**config.mk**
```make
export PLATFORM = asap7
export DESIGN_NAME = fetch_stage_flat
export DESIGN_NICKNAME = d
export VERILOG_FILES = /design/src/rtl/fetch_if.sv /design/src/rtl/fetch_stage.sv /design/src/flat_wrapper.sv
export SDC_FILE = /design/constraint.sdc
export NUM_CORES = 1
export LEC_CHECK = 0
export CAP_MARGIN = 20
export CORE_UTILIZATION = 55
export CORNER = BC
export CTS_CLUSTER_SIZE = 8
export DETAILED_ROUTE_END_ITERATION = 10
export DONT_BUFFER_PORTS = 1
export PLACE_DENSITY = 0.74
export SYNTH_ARGS = -nofsm -noshare
export SYNTH_HDL_FRONTEND = slang
export SYNTH_SLANG_ARGS = --single-unit
```
**constraint.sdc**
```tcl
# times in ps, capacitances in fF
create_clock -name CLK -period 620 [get_ports CLK]
set_input_delay 124 -clock CLK [delete_from_list [all_inputs] [get_ports CLK]]
set_output_delay 124 -clock CLK [all_outputs]
set_load 1 [all_outputs]
```
**src/rtl/fetch_if.sv**
```systemverilog
// fetch_if: instruction-memory request, hazard/redirect controls and IF/ID outputs of the fetch stage
interface fetch_if;
  logic        ihit;
  logic [31:0] imemload;
  logic        imemREN;
  logic [31:0] imemaddr;
  logic        stall;
  logic        flush;
  logic        redirect;
  logic [31:0] redirect_pc;
  logic        halt;
  logic [31:0] ifid_instr;
  logic [31:0] ifid_npc;
  logic        ifid_valid;
  modport master (
    input  ihit, imemload, stall, flush, redirect, redirect_pc, halt,
    output imemREN, imemaddr, ifid_instr, ifid_npc, ifid_valid
  );
  modport slave (
    output ihit, imemload, stall, flush, redirect, redirect_pc, halt,
    input  imemREN, imemaddr, ifid_instr, ifid_npc, ifid_valid
  );
endinterface

```
**src/rtl/fetch_stage.sv**
```systemverilog
// fetch_stage: PC, instruction fetch and IF/ID latch; FETCH_PERF_EN adds fetch_cnt/bubble_cnt counters
module fetch_stage #(
  parameter logic [31:0] PC_INIT  = 32'h0000_0000,
  parameter logic [31:0] NOP_WORD = 32'h0000_0000
) (
  input  logic        CLK,
  input  logic        RST,
  fetch_if.master     bus
`ifdef FETCH_PERF_EN
  ,
  output logic [31:0] fetch_cnt,
  output logic [31:0] bubble_cnt
`endif
);
  typedef enum logic [1:0] {FETCH, HOLD_REDIR, HALTED} state_t;
  state_t      state_q, state_d;
  logic [31:0] pc_q, pc_d, pend_pc_q, pend_pc_d, instr_q, instr_d, npc_q, npc_d, pc_inc;
  logic        valid_q, valid_d, fetch_d, bubble_d;
  assign pc_inc        = pc_q + 32'd4;
  assign bus.imemaddr  = pc_q;
  assign bus.imemREN   = state_q != HALTED;
  assign bus.ifid_instr = instr_q;
  assign bus.ifid_npc   = npc_q;
  assign bus.ifid_valid = valid_q;
  // next state by priority: halt > redirect > stall > pending redirect > flush > hit > miss
  always_comb begin
    state_d   = state_q;
    pc_d      = pc_q;
    pend_pc_d = pend_pc_q;
    instr_d   = instr_q;
    npc_d     = npc_q;
    valid_d   = valid_q;
    fetch_d   = 1'b0;
    bubble_d  = 1'b0;
    if (state_q != HALTED) begin
      if (bus.halt) begin
        state_d  = HALTED;
        bubble_d = 1'b1;
      end else if (bus.redirect && !bus.stall) begin
        pc_d     = bus.redirect_pc;
        state_d  = FETCH;
        bubble_d = 1'b1;
      end else if (bus.redirect) begin
        pend_pc_d = bus.redirect_pc;
        state_d   = HOLD_REDIR;
      end else if (bus.stall) begin
      end else if (state_q == HOLD_REDIR) begin
        pc_d     = pend_pc_q;
        state_d  = FETCH;
        bubble_d = 1'b1;
      end else if (bus.ihit && !bus.flush) begin
        instr_d = bus.imemload;
        npc_d   = pc_inc;
        valid_d = 1'b1;
        pc_d    = pc_inc;
        fetch_d = 1'b1;
      end else begin
        pc_d     = (bus.flush && bus.ihit) ? pc_inc : pc_q;
        bubble_d = 1'b1;
      end
      if (bubble_d) begin
        instr_d = NOP_WORD;
        valid_d = 1'b0;
      end
    end
  end
  // PC, FSM state and IF/ID latch
  always_ff @(posedge CLK or posedge RST) begin
    if (RST) begin
      state_q   <= FETCH;
      pc_q      <= PC_INIT;
      pend_pc_q <= 32'h0;
      instr_q   <= NOP_WORD;
      npc_q     <= 32'h0;
      valid_q   <= 1'b0;
    end else begin
      state_q   <= state_d;
      pc_q      <= pc_d;
      pend_pc_q <= pend_pc_d;
      instr_q   <= instr_d;
      npc_q     <= npc_d;
      valid_q   <= valid_d;
    end
  end
`ifdef FETCH_PERF_EN
  logic [31:0] fetch_cnt_q, bubble_cnt_q;
  assign fetch_cnt  = fetch_cnt_q;
  assign bubble_cnt = bubble_cnt_q;
  // saturating counts of captured instructions and inserted bubbles
  always_ff @(posedge CLK or posedge RST) begin
    if (RST) begin
      fetch_cnt_q  <= 32'h0;
      bubble_cnt_q <= 32'h0;
    end else begin
      if (fetch_d && fetch_cnt_q != '1) fetch_cnt_q <= fetch_cnt_q + 32'd1;
      if (bubble_d && bubble_cnt_q != '1) bubble_cnt_q <= bubble_cnt_q + 32'd1;
    end
  end
`endif
endmodule

```
**src/flat_wrapper.sv**
```systemverilog
// flat-port wrapper written by rule: the top's interface ports become plain ports
module fetch_stage_flat 
#(
  parameter logic [31:0] PC_INIT  = 32'h0000_0000,
  parameter logic [31:0] NOP_WORD = 32'h0000_0000
)
  (CLK, RST, bus_ihit, bus_imemload, bus_stall, bus_flush, bus_redirect, bus_redirect_pc, bus_halt, bus_imemREN, bus_imemaddr, bus_ifid_instr, bus_ifid_npc, bus_ifid_valid);
  fetch_if bus_i ();
  input  logic CLK;
  input  logic RST;
  input wire logic [$bits(bus_i.ihit)-1:0] bus_ihit;
  input wire logic [$bits(bus_i.imemload)-1:0] bus_imemload;
  input wire logic [$bits(bus_i.stall)-1:0] bus_stall;
  input wire logic [$bits(bus_i.flush)-1:0] bus_flush;
  input wire logic [$bits(bus_i.redirect)-1:0] bus_redirect;
  input wire logic [$bits(bus_i.redirect_pc)-1:0] bus_redirect_pc;
  input wire logic [$bits(bus_i.halt)-1:0] bus_halt;
  output wire logic [$bits(bus_i.imemREN)-1:0] bus_imemREN;
  output wire logic [$bits(bus_i.imemaddr)-1:0] bus_imemaddr;
  output wire logic [$bits(bus_i.ifid_instr)-1:0] bus_ifid_instr;
  output wire logic [$bits(bus_i.ifid_npc)-1:0] bus_ifid_npc;
  output wire logic [$bits(bus_i.ifid_valid)-1:0] bus_ifid_valid;
  assign bus_i.ihit = bus_ihit;
  assign bus_i.imemload = bus_imemload;
  assign bus_i.stall = bus_stall;
  assign bus_i.flush = bus_flush;
  assign bus_i.redirect = bus_redirect;
  assign bus_i.redirect_pc = bus_redirect_pc;
  assign bus_i.halt = bus_halt;
  assign bus_imemREN = bus_i.imemREN;
  assign bus_imemaddr = bus_i.imemaddr;
  assign bus_ifid_instr = bus_i.ifid_instr;
  assign bus_ifid_npc = bus_i.ifid_npc;
  assign bus_ifid_valid = bus_i.ifid_valid;
  fetch_stage #(.PC_INIT(PC_INIT), .NOP_WORD(NOP_WORD)) u_core (.CLK(CLK), .RST(RST), .bus(bus_i));
endmodule
```
==> results.md, run 1 <==
- Routed WL: 2250 µm
- Core Area: between 150 and 200 µm²
- M4 WL: roughly 370 µm
- Top-count cell post-synth: DFFASRHQNx1
- Slew @ Worst Pin: between 200 and 250 ps
- Max stage delay on crit path: around 76 ps
- Fin crit period: roughly 350 ps
- Clk Tree Root Cell: BUFx4
- Largest net degree at the start of global routing: 65
- Synth Register Bits: roughly 130
- Clock network power share: 0.501
- Max-cap violations: 0
- Avg Inst Size Synth: around 0.15 µm²
- # diodes: 0
- Hold Path Depth: 1
- Resized Gates After CTS: 0
- Worst skew pair latency: just over 60 ps
- CTS Buffer Depth: 2
- Die span in x: ~16 µm
- Predominant post-synthesis flop cell: DFFASRHQNx1
- Sequential fraction of the synthesis area: 0.481
- Final worst slack: about 270 ps
- Area grow syn2layout: 9.90%
- Cell Rows: 50
- CTS buffer count: 17
- Die area: ~250 µm²
- Logic gate share of total power: 0.106
- Clock skew: roughly 3.6 ps
- Grt total ovfl: 0
- Post-CTS setup buffers: 0
- Hold EP: u_core.bus.ifid_npc[16]
- CP Max Fanout: 46
- Sw Pwr: 0.000174 W
- Crit-path slowest cell: NOR3x1
- WL/cell: approximately 2.4 µm
- Worst flop-to-flop path endpoint: u_core.bus.ifid_npc[17]
- Post-CTS Hold Fix Bufs: 0
- Commonest cells in the netlist: 131 x DFFASRHQNx1, 122 x INVx1, 59 x NAND2x1
- Worst Path Required: between 600 and 700 ps
- Worst Hold Class: reg2reg
- Hold violation total from the final report: 0
- Final GP Congestion: a little under 0.6
- Total number of vias: 7035
- FMAX: approximately 2.8 GHz
- M2 WL: 802 µm
- Hold wc startpoint: u_core.bus.ifid_npc[16]
- Power per cell area: 5750 nW/µm²
- Relative slew slack: 0.237
- TNS Setup: 0 ps
- Max VDD drop: 2.26 mV
- Setup-failing EPs final: 0
- M3 Wirelength: ~990 µm
- Startpoint Class: register
- Share of layout cells above drive strength 1: 0.192
- R2r setup slk: 268 ps
- Detailed Place HPWL: approximately 1600 µm
- Top cell type's share of synthesized area: 0.481
- Warnings from Yosys: 1
- Kind of end point of the critical path: register
- I/O pins: around 170
- Sequential power share: 0.393
- Clk slew on worst S/H paths: between 10 and 15 ps
- Total iterations of the first detailed-routing run: 4
- WS Path Type: reg2reg
- Dominant cells by area after synthesis: DFFASRHQNx1 48%, OA21x2 5.4%, INVx1 5.2%
- TritonCTS clock tree: done
- DRT antenna net count: 0
- Synth cell types: 37
- Mapped Cells: 707
- DRT iter0 DRCs: approximately 250
- Int Pwr: roughly 0.00048 W
- Gr usage total: 0.109
- Total power draw: approximately 0.00065 W
- Clock sinks: around 130
- Switching Fraction: 0.267
- Fillers: about 950
- Worst reg2reg path depth: 6
- Initial Util: 0.560
- Max Used Layer: M5
- Vias in the first global route: approximately 6100
- Fin. max-slew vios: 0
- Final Net Count: approximately 900
- RSZ-0062 raised after global routing: false
- R2R Path Start: u_core.state_q[0]
- Place WS: ~280 ps
- Post-synth top area cell: DFFASRHQNx1
- Vert. Die Dim: 15.7 µm
- Leak Pwr: 56.6 nW
- Async SR Flop Fraction: 1.00
- First-pass GRT wire length: around 3400 µm
- Vias per cell: between 7 and 8
- H-tree Lvls: 4
- DRC viols: 0
- Synth Cell Area: 103 µm²
- Port bufs: 0
- Crit path DAT: roughly 400 ps
- Crit path cell chain: INVx1 > AND2x2 > NOR3x1 > BUFx3 > AND3x1 > AO21x1
- Status: complete, no violations
- Final core utilization: 0.615
- Period utilisation layout: 0.568
registers in the layout, summed over array words and instances, names as in the netlist:
name,cells
u_core.bus.ifid_instr,32
u_core.bus.ifid_npc,32
u_core.bus.ifid_valid,1
u_core.bus.imemaddr,32
u_core.pend_pc_q,32
u_core.state_q,2
placed cells by master (no fill, tap or decap), types with 8 or more instances in the layout:
master / instances
DFFASRHQNx1: 131
AO22x1: 34
OAI22x1: 8
AOI21x1: 19
NAND2x1: 59
AO21x1: 35
OA211x2: 19
AND2x2: 15
AND3x1: 11
OAI21x1: 20
OR3x1: 32
OA21x2: 55
XNOR2x2: 10
INVx1: 121
BUFx10: 16
TIEHIx1: 131
NOR2x1: 11
OR4x1: 15
power by group through the flow:
stage / clock (W) / combinational, W / sequential [W]
after detailed placement: 0 / 0.0000683 / 0.000261
after global routing: 0.000340 / 0.0000723 / 0.000257
after CTS: 0.000330 / 0.0000685 / 0.000256
after global placement: 0 / 0.0000667 / 0.000261
final: 0.000327 / 0.0000689 / 0.000256
after floorplan: 0 / 0.0000652 / 0.000260
critical path: cells and delay by family (launching register included):
family          cells  cell delay, ps
simple gates        3             154
flops               1              61
compound gates      1              16
buf+inv             2              93
cell families (layout without fill, tap and decap cells):
family	Yosys count	count (layout)	share of synthesized area
buffers and inverters	172	156	0.0900
AOI/OAI and AO/OA	220	220	0.253
adders and majority gates	1	1	0.00127
DFF	131	131	0.481
and+or+nand+nor	166	166	0.149
other	1	131	0.000424
xor gates and xnor gates	16	16	0.0256
layer usage:
layer,vias up,track usage
M5,0,0.0295
M2,3881,0.264
M6,0,0
M1,2456,-
M3,609,0.195
M4,89,0.0521
M7,-,0
metrics by stage:
step	hold slack [ps]	cell area, µm²	std cells
after floorplan	36.9	109	837
after global placement	38.1	108	890
after detailed placement	38.5	109	891
after CTS	38.7	113	921
after global routing	40.1	113	921
final	38.6	113	921
layout make-up:
cell class	count	area [µm²]	share of cell area
clock buffers	27	4.72	0.0416
clock inverters	3	0.219	0.00193
inverters	122	5.37	0.0473
multi-input cells	403	44.3	0.390
flip-flops and latches	131	49.7	0.438
well taps	100	2.92	0.0257
tie cells	131	5.73	0.0505
repair buffers	4	0.583	0.00514
worst max path at each step:
| stage | startpoint | cells after the start | endpoint |
|---|---|---|---|
| finish | u_core.state_q[0] | 6 | u_core.bus.ifid_npc[17] |
| global route | u_core.state_q[0] | 6 | u_core.bus.ifid_npc[17] |
| CTS | u_core.state_q[0] | 6 | u_core.bus.ifid_npc[17] |
| global placement | u_core.state_q[0] | 6 | u_core.bus.ifid_npc[17] |
| detailed placement | u_core.state_q[0] | 6 | u_core.bus.ifid_npc[17] |
| floorplan | RST | 1 | u_core.bus.ifid_instr[0] |
No activity file was read; power rests on OpenSTA's default activity.
==> run 2: changes to the inputs <==
--- a/config.mk
+++ b/config.mk
@@ -11,7 +11,7 @@
 export CTS_CLUSTER_SIZE = 8
 export DETAILED_ROUTE_END_ITERATION = 10
 export DONT_BUFFER_PORTS = 1
-export PLACE_DENSITY = 0.74
+export PLACE_DENSITY = 0.77
 export SYNTH_ARGS = -nofsm -noshare
 export SYNTH_HDL_FRONTEND = slang
 export SYNTH_SLANG_ARGS = --single-unit
==> constraint.sdc (replaced) <==
# times in ps, capacitances in fF
create_clock -name CLK -period 290 [get_ports CLK]
set_input_delay 58 -clock CLK [delete_from_list [all_inputs] [get_ports CLK]]
set_output_delay 58 -clock CLK [all_outputs]
set_load 1 [all_outputs]
==> results.md, run 2 (same netlist as run 1, synthesis figures left out) <==
- Status: complete, no violations
- Startpoint Class: register
- I/O pins: ~170
- Worst Path Required: roughly 340 ps
- Routed WL: around 2400 µm
- Detailed Place HPWL: ~1700 µm
- Kind of end point of the critical path: register
- Gr usage total: 0.116
- Worst flop-to-flop path endpoint: u_core.bus.ifid_npc[23]
- WS Path Type: reg2reg
- Fin crit period: 250 ps
- Share of layout cells above drive strength 1: 0.268
- Crit-path slowest cell: DFFASRHQNx1
- DRT antenna net count: 0
- CTS buffer count: 17
- Port bufs: 0
- Clock skew: 3.68 ps
- Max VDD drop: approximately 4.7 mV
- Grt total ovfl: 0
- CTS Buffer Depth: 2
- Period utilisation layout: 0.861
- Die area: between 200 and 250 µm²
- Vias in the first global route: 6556
- TritonCTS clock tree: done
- Crit path DAT: just under 300 ps
- Clk Tree Root Cell: BUFx4
- Max stage delay on crit path: 56 ps
- Area grow syn2layout: 16.3%
- Post-CTS setup buffers: 0
- Vert. Die Dim: around 16 µm
- Clock sinks: 131
- TNS Setup: 0 ps
- Final Net Count: between 900 and 1000
- Commonest non-fill, non-tap cells in the layout: 131 x DFFASRHQNx1, 131 x TIEHIx1, 121 x INVx1
- WL/cell: 2.37 µm
- Clk slew on worst S/H paths: between 10 and 15 ps
- Hold violation total from the final report: 0
- Core Area: 184 µm²
- Initial Util: 0.560
- Final core utilization: 0.651
- # diodes: 0
- Worst Hold Class: in2async
- Largest net degree at the start of global routing: 53
- Total number of vias: approximately 7400
- DRT iter0 DRCs: roughly 190
- Slew @ Worst Pin: about 150 ps
- Resized Gates After CTS: 0
- RSZ-0062 raised after global routing: false
- Leak Pwr: a little over 60 nW
- FMAX: approximately 4 GHz
- Power per cell area: approximately 12000 nW/µm²
- Die span in x: around 16 µm
- Crit path cell chain: OR4x1 > OR3x1 > BUFx3 > OR2x2 > XNOR2x2 > AO21x1
- Cell Rows: 50
- R2r setup slk: around 40 ps
- Total iterations of the first detailed-routing run: 4
- Critical Path End: u_core.bus.ifid_npc[23]
- Worst reg2reg path depth: 6
- Vias per cell: around 7.4
- H-tree Lvls: 4
- Relative slew slack: 0.546
- Fin. max-slew vios: 0
- DRC viols: 0
- CP Max Fanout: 12
- Final GP Congestion: 0.589
- Max-cap violations: 0
- Critical path startpoint: u_core.bus.imemaddr[7]
- R2R Path Start: u_core.bus.imemaddr[7]
- First-pass GRT wire length: between 3000 and 4000 µm
- Setup-failing EPs final: 0
- Worst skew pair latency: 61 ps
## run 2: changes by cell type in the layout (fill, tap and decap cells not counted), sizes merged
cell | before | now
BUF | 31 | 109
INV | 125 | 132
## run 2: how the worst min path moves through the flow
stage                     slack [ps]  depth (start not counted)                    start                         to
after floorplan                   37                          1  u_core.bus.ifid_npc[14]    u_core.bus.ifid_npc[14]
after global placement            38                          1  u_core.bus.ifid_npc[14]    u_core.bus.ifid_npc[14]
after detailed placement          38                          1  u_core.bus.ifid_npc[20]    u_core.bus.ifid_npc[20]
after CTS                        0.7                          1                 bus_halt          u_core.state_q[1]
after global routing               2                          1                      RST   u_core.bus.ifid_instr[5]
final                            0.9                          1                      RST  u_core.bus.ifid_instr[31]
## run 2: cell type report
type | count | area (µm²)
tap | 100 | 2.92
sequential | 131 | 49.7
clock inverter | 10 | 0.831
inverter | 122 | 5.37
timing repair buffer | 87 | 6.94
tie | 131 | 5.73
clock buffer | 22 | 4.36
multi-input combinational | 403 | 44.3
fill | 905 | 64.4
## run 2: per-layer routing
layer  up-vias  share of wire  GRT usage  wire (µm)
M1        2621              -          -          -
M2        4042           0.33      0.272        792
M3         675           0.45      0.214       1080
M4         101           0.17     0.0531        405
M5           0          0.044     0.0372        105
M6           0              0          0          0
M7           -              0          0          0
## run 2: power breakdown
| part | leakage, nW | internal (W) | total, W | switching [W] |
|---|---|---|---|---|
| clock | 4.72 | 0.000437 | 0.000723 | 0.000287 |
| combinational | 42.5 | 0.0000751 | 0.000172 | 0.0000969 |
| sequential | 14.9 | 0.000519 | 0.000546 | 0.0000273 |
## run 2: critical path, delay by kind of cell (launching register included)
family / cells / cell delay (ps)
and+or+nand+nor: 3 / 108
DFF: 1 / 56
buffers and inverters: 1 / 31
xor gates and xnor gates: 1 / 21
AOI/OAI and AO/OA: 1 / 13
## run 2: per-stage QoR
stage / hold slack (ps) / instances / total power, W / cell area [µm²] / setup slack (ps)
after floorplan: 36.9 / 837 / 0.000692 / 109 / 58.3
after global placement: 38.2 / 908 / 0.000702 / 110 / 50.6
after detailed placement: 38.4 / 908 / 0.000705 / 110 / 47.1
after CTS: 0.668 / 1005 / 0.00145 / 120 / 44.3
after global routing: 2.05 / 1006 / 0.00148 / 120 / 34.9
final: 0.919 / 1006 / 0.00144 / 120 / 40.3
## run 2: what timing repair did
item                                    in CTS  in global routing
hold endpoints to repair                    75                  1
endpoints found under the setup margin       0                  0
hold buffers                                65                  1
==> run 3: changes to the inputs <==
--- a/config.mk
+++ b/config.mk
@@ -5,6 +5,7 @@
 export SDC_FILE = /design/constraint.sdc
 export NUM_CORES = 1
 export LEC_CHECK = 0
+export ABC_AREA = 1
 export CAP_MARGIN = 20
 export CORE_UTILIZATION = 55
 export CORNER = BC
==> results.md, run 3 <==
- Relative slew slack: 0.495
- Clk Tree Root Cell: BUFx4
- Mapped Cells: roughly 750
- Avg Inst Size Synth: 0.142 µm²
- CP Max Fanout: 29
- Area grow syn2layout: 15.4%
- Setup-failing EPs final: 0
- Total power draw: between 0.001 and 0.0015 W
- Max stage delay on crit path: roughly 52 ps
- DRT antenna net count: 0
- Clock skew: 3.78 ps
- Fin. max-slew vios: 0
- Routed WL: roughly 2200 µm
- Predominant post-synthesis flop cell: DFFASRHQNx1
- Final Net Count: 1010
- Most used cell, CP: NAND2x2
- Total iterations of the first detailed-routing run: 4
- Share of layout cells above drive strength 1: 0.205
- WS Path Type: reg2reg
- Grt total ovfl: 0
- Crit-path slowest cell: DFFASRHQNx1
- Die area: 254 µm²
- Die span in x: ~16 µm
- Async SR Flop Fraction: 1.00
- R2R Path Start: u_core.state_q[1]
- TNS Setup: 0 ps
- Warnings from Yosys: 1
- TritonCTS clock tree: done
- Hold EP: u_core.bus.ifid_instr[24]
- Vert. Die Dim: approximately 16 µm
- Sequential fraction of the synthesis area: 0.464
- Commonest non-fill, non-tap cells in the layout: 131 x DFFASRHQNx1, 131 x TIEHIx1, 117 x NOR2x1
- Placed insts: around 960
- Final GP Congestion: roughly 0.57
- Largest net degree at the start of global routing: slightly below 60
- Top cell type's share of synthesized area: 0.464
- First-pass GRT wire length: between 3000 and 4000 µm
- H-tree Lvls: 4
- Port bufs: 0
- Fillers: between 1000 and 1500
- Cell Rows: ~50
- DRT iter0 DRCs: between 100 and 150
- Slew @ Worst Pin: between 150 and 200 ps
- CTS Buffer Depth: 2
- WL/cell: about 2.1 µm
- # diodes: 0
- Top-count cell post-synth: DFFASRHQNx1
- Crit-path leading delay family: simple AND/OR/NAND/NOR gates
- Hold Path Depth: 2
- Worst reg2reg path depth: 8
- Dominant cells by area after synthesis: DFFASRHQNx1 46%, NOR2x1 9.6%, AO21x1 7.2%
- Fin crit period: 234 ps
- Worst flop-to-flop path endpoint: u_core.bus.ifid_npc[17]
- I/O pins: 169
- Clock sinks: approximately 130
- Worst Path Buf+Inv: 2
- Fin cells: approximately 1100
- Power per cell area: 11300 nW/µm²
- DRC viols: 0
- Status: complete, no violations
- Crit path DAT: around 280 ps
- Hold wc startpoint: bus_imemload[24]
- R2r setup slk: roughly 56 ps
- Worst Path Required: approximately 340 ps
- Post-synth top area cell: DFFASRHQNx1
- Clk slew on worst S/H paths: between 10 and 15 ps
- Initial Util: 0.560
- Crit path cell chain: INVx2 > NAND2x2 > NAND2x2 > NOR2x2 > AND3x4 > INVx3 > NOR2x1 > AO21x1
- FF+latch area: 49.7 µm²
- Multi-input gate area: 47.7 µm²
- Startpoint Class: register
- Vias in the first global route: approximately 6700
- CTS buffer count: 17
- Commonest cells in the netlist: 131 x DFFASRHQNx1, 118 x NOR2x1, 116 x INVx1
- Vias per cell: 6.76
- Max VDD drop: 3.92 mV
- Leak Pwr: roughly 68 nW
- FMAX: 4.27 GHz
- Period utilisation layout: 0.808
- Worst Hold Class: in2reg
- Synth Register Bits: roughly 130
- Synth cell types: 38
- Detailed Place HPWL: about 1600 µm
- Total number of vias: 7120
- Core Area: approximately 190 µm²
- RSZ-0062 raised after global routing: false
- Max-cap violations: 0
- Gr usage total: 0.108
- Worst skew pair latency: between 60 and 70 ps
- Kind of end point of the critical path: register
- Hold violation total from the final report: 0
- Synth Cell Area: about 110 µm²
-- run 3: area by class of cell --
type / count / share of cell area
inverters: 120 / 0.0435
well taps: 102 / 0.0241
tie cells: 131 / 0.0464
repair buffers: 78 / 0.0505
multi-input cells: 460 / 0.386
flip-flops and latches: 131 / 0.402
clock inverters: 3 / 0.00224
clock buffers: 29 / 0.0455
-- run 3: power breakdown --
group | switching [W] | internal, W
Clock | 0.000273 | 0.000544
Combinational | 0.0000548 | 0.0000276
Sequential | 0 | 0.000498
Total | 0.000328 | 0.00107
-- run 3: cell families (layout without fill, tap and decap cells) --
logic type      after synthesis  in the layout  synth area share
compound gates              236            236             0.238
buf+inv                     162            230            0.0914
xor+xnor                     20             20            0.0301
flops                       131            131             0.464
other cells                   1            131          0.000409
simple gates                204            204             0.176
-- run 3: worst max-delay path by stage --
stage	startpoint	slack, ps	cells after the start	endpoint
after floorplan	u_core.bus.imemaddr[6]	91	8	u_core.bus.imemaddr[28]
after global placement	u_core.state_q[1]	68	8	u_core.bus.ifid_npc[12]
after detailed placement	u_core.bus.imemaddr[2]	64	8	u_core.bus.imemaddr[28]
after CTS	u_core.bus.imemaddr[2]	61	8	u_core.bus.imemaddr[28]
after global routing	u_core.state_q[1]	50	8	u_core.bus.ifid_npc[17]
final	u_core.state_q[1]	56	8	u_core.bus.ifid_npc[17]
-- run 3: worst register-to-register path, stage delays in order, from the launching register on --
cell         delay, ps
DFFASRHQNx1         52
INVx2               14
NAND2x2             15
NAND2x2             11
NOR2x2              13
AND3x4              39
INVx3               45
NOR2x1              16
AO21x1              13
-- run 3: what timing repair did --
action | CTS | global route
setup buffers | 0 | 0
endpoints found under the hold margin | 86 | 0
hold buffers | 64 | 0
resized for setup | 0 | 0
-- run 3: per-layer routing --
metal  GRT usage  routed length [µm]  vias up
M1             -                   -     2642
M4        0.0445                 297       96
M2         0.240                 756     3884
M7             0                   0        -
M5        0.0283                  75        0
M6             0                   0        0
M3         0.218                1070      498
-- run 3: through the flow --
stage	cell area (µm²)	util	hold slack, ps	worst slack [ps]
after global placement	113	0.591	46.9	67.9
after detailed placement	113	0.591	47.0	64.1
after CTS	124	0.647	5.60	60.6
final	124	0.647	7.72	55.8
after global routing	124	0.647	3.88	50.4
after floorplan	113	-	44.7	91.5
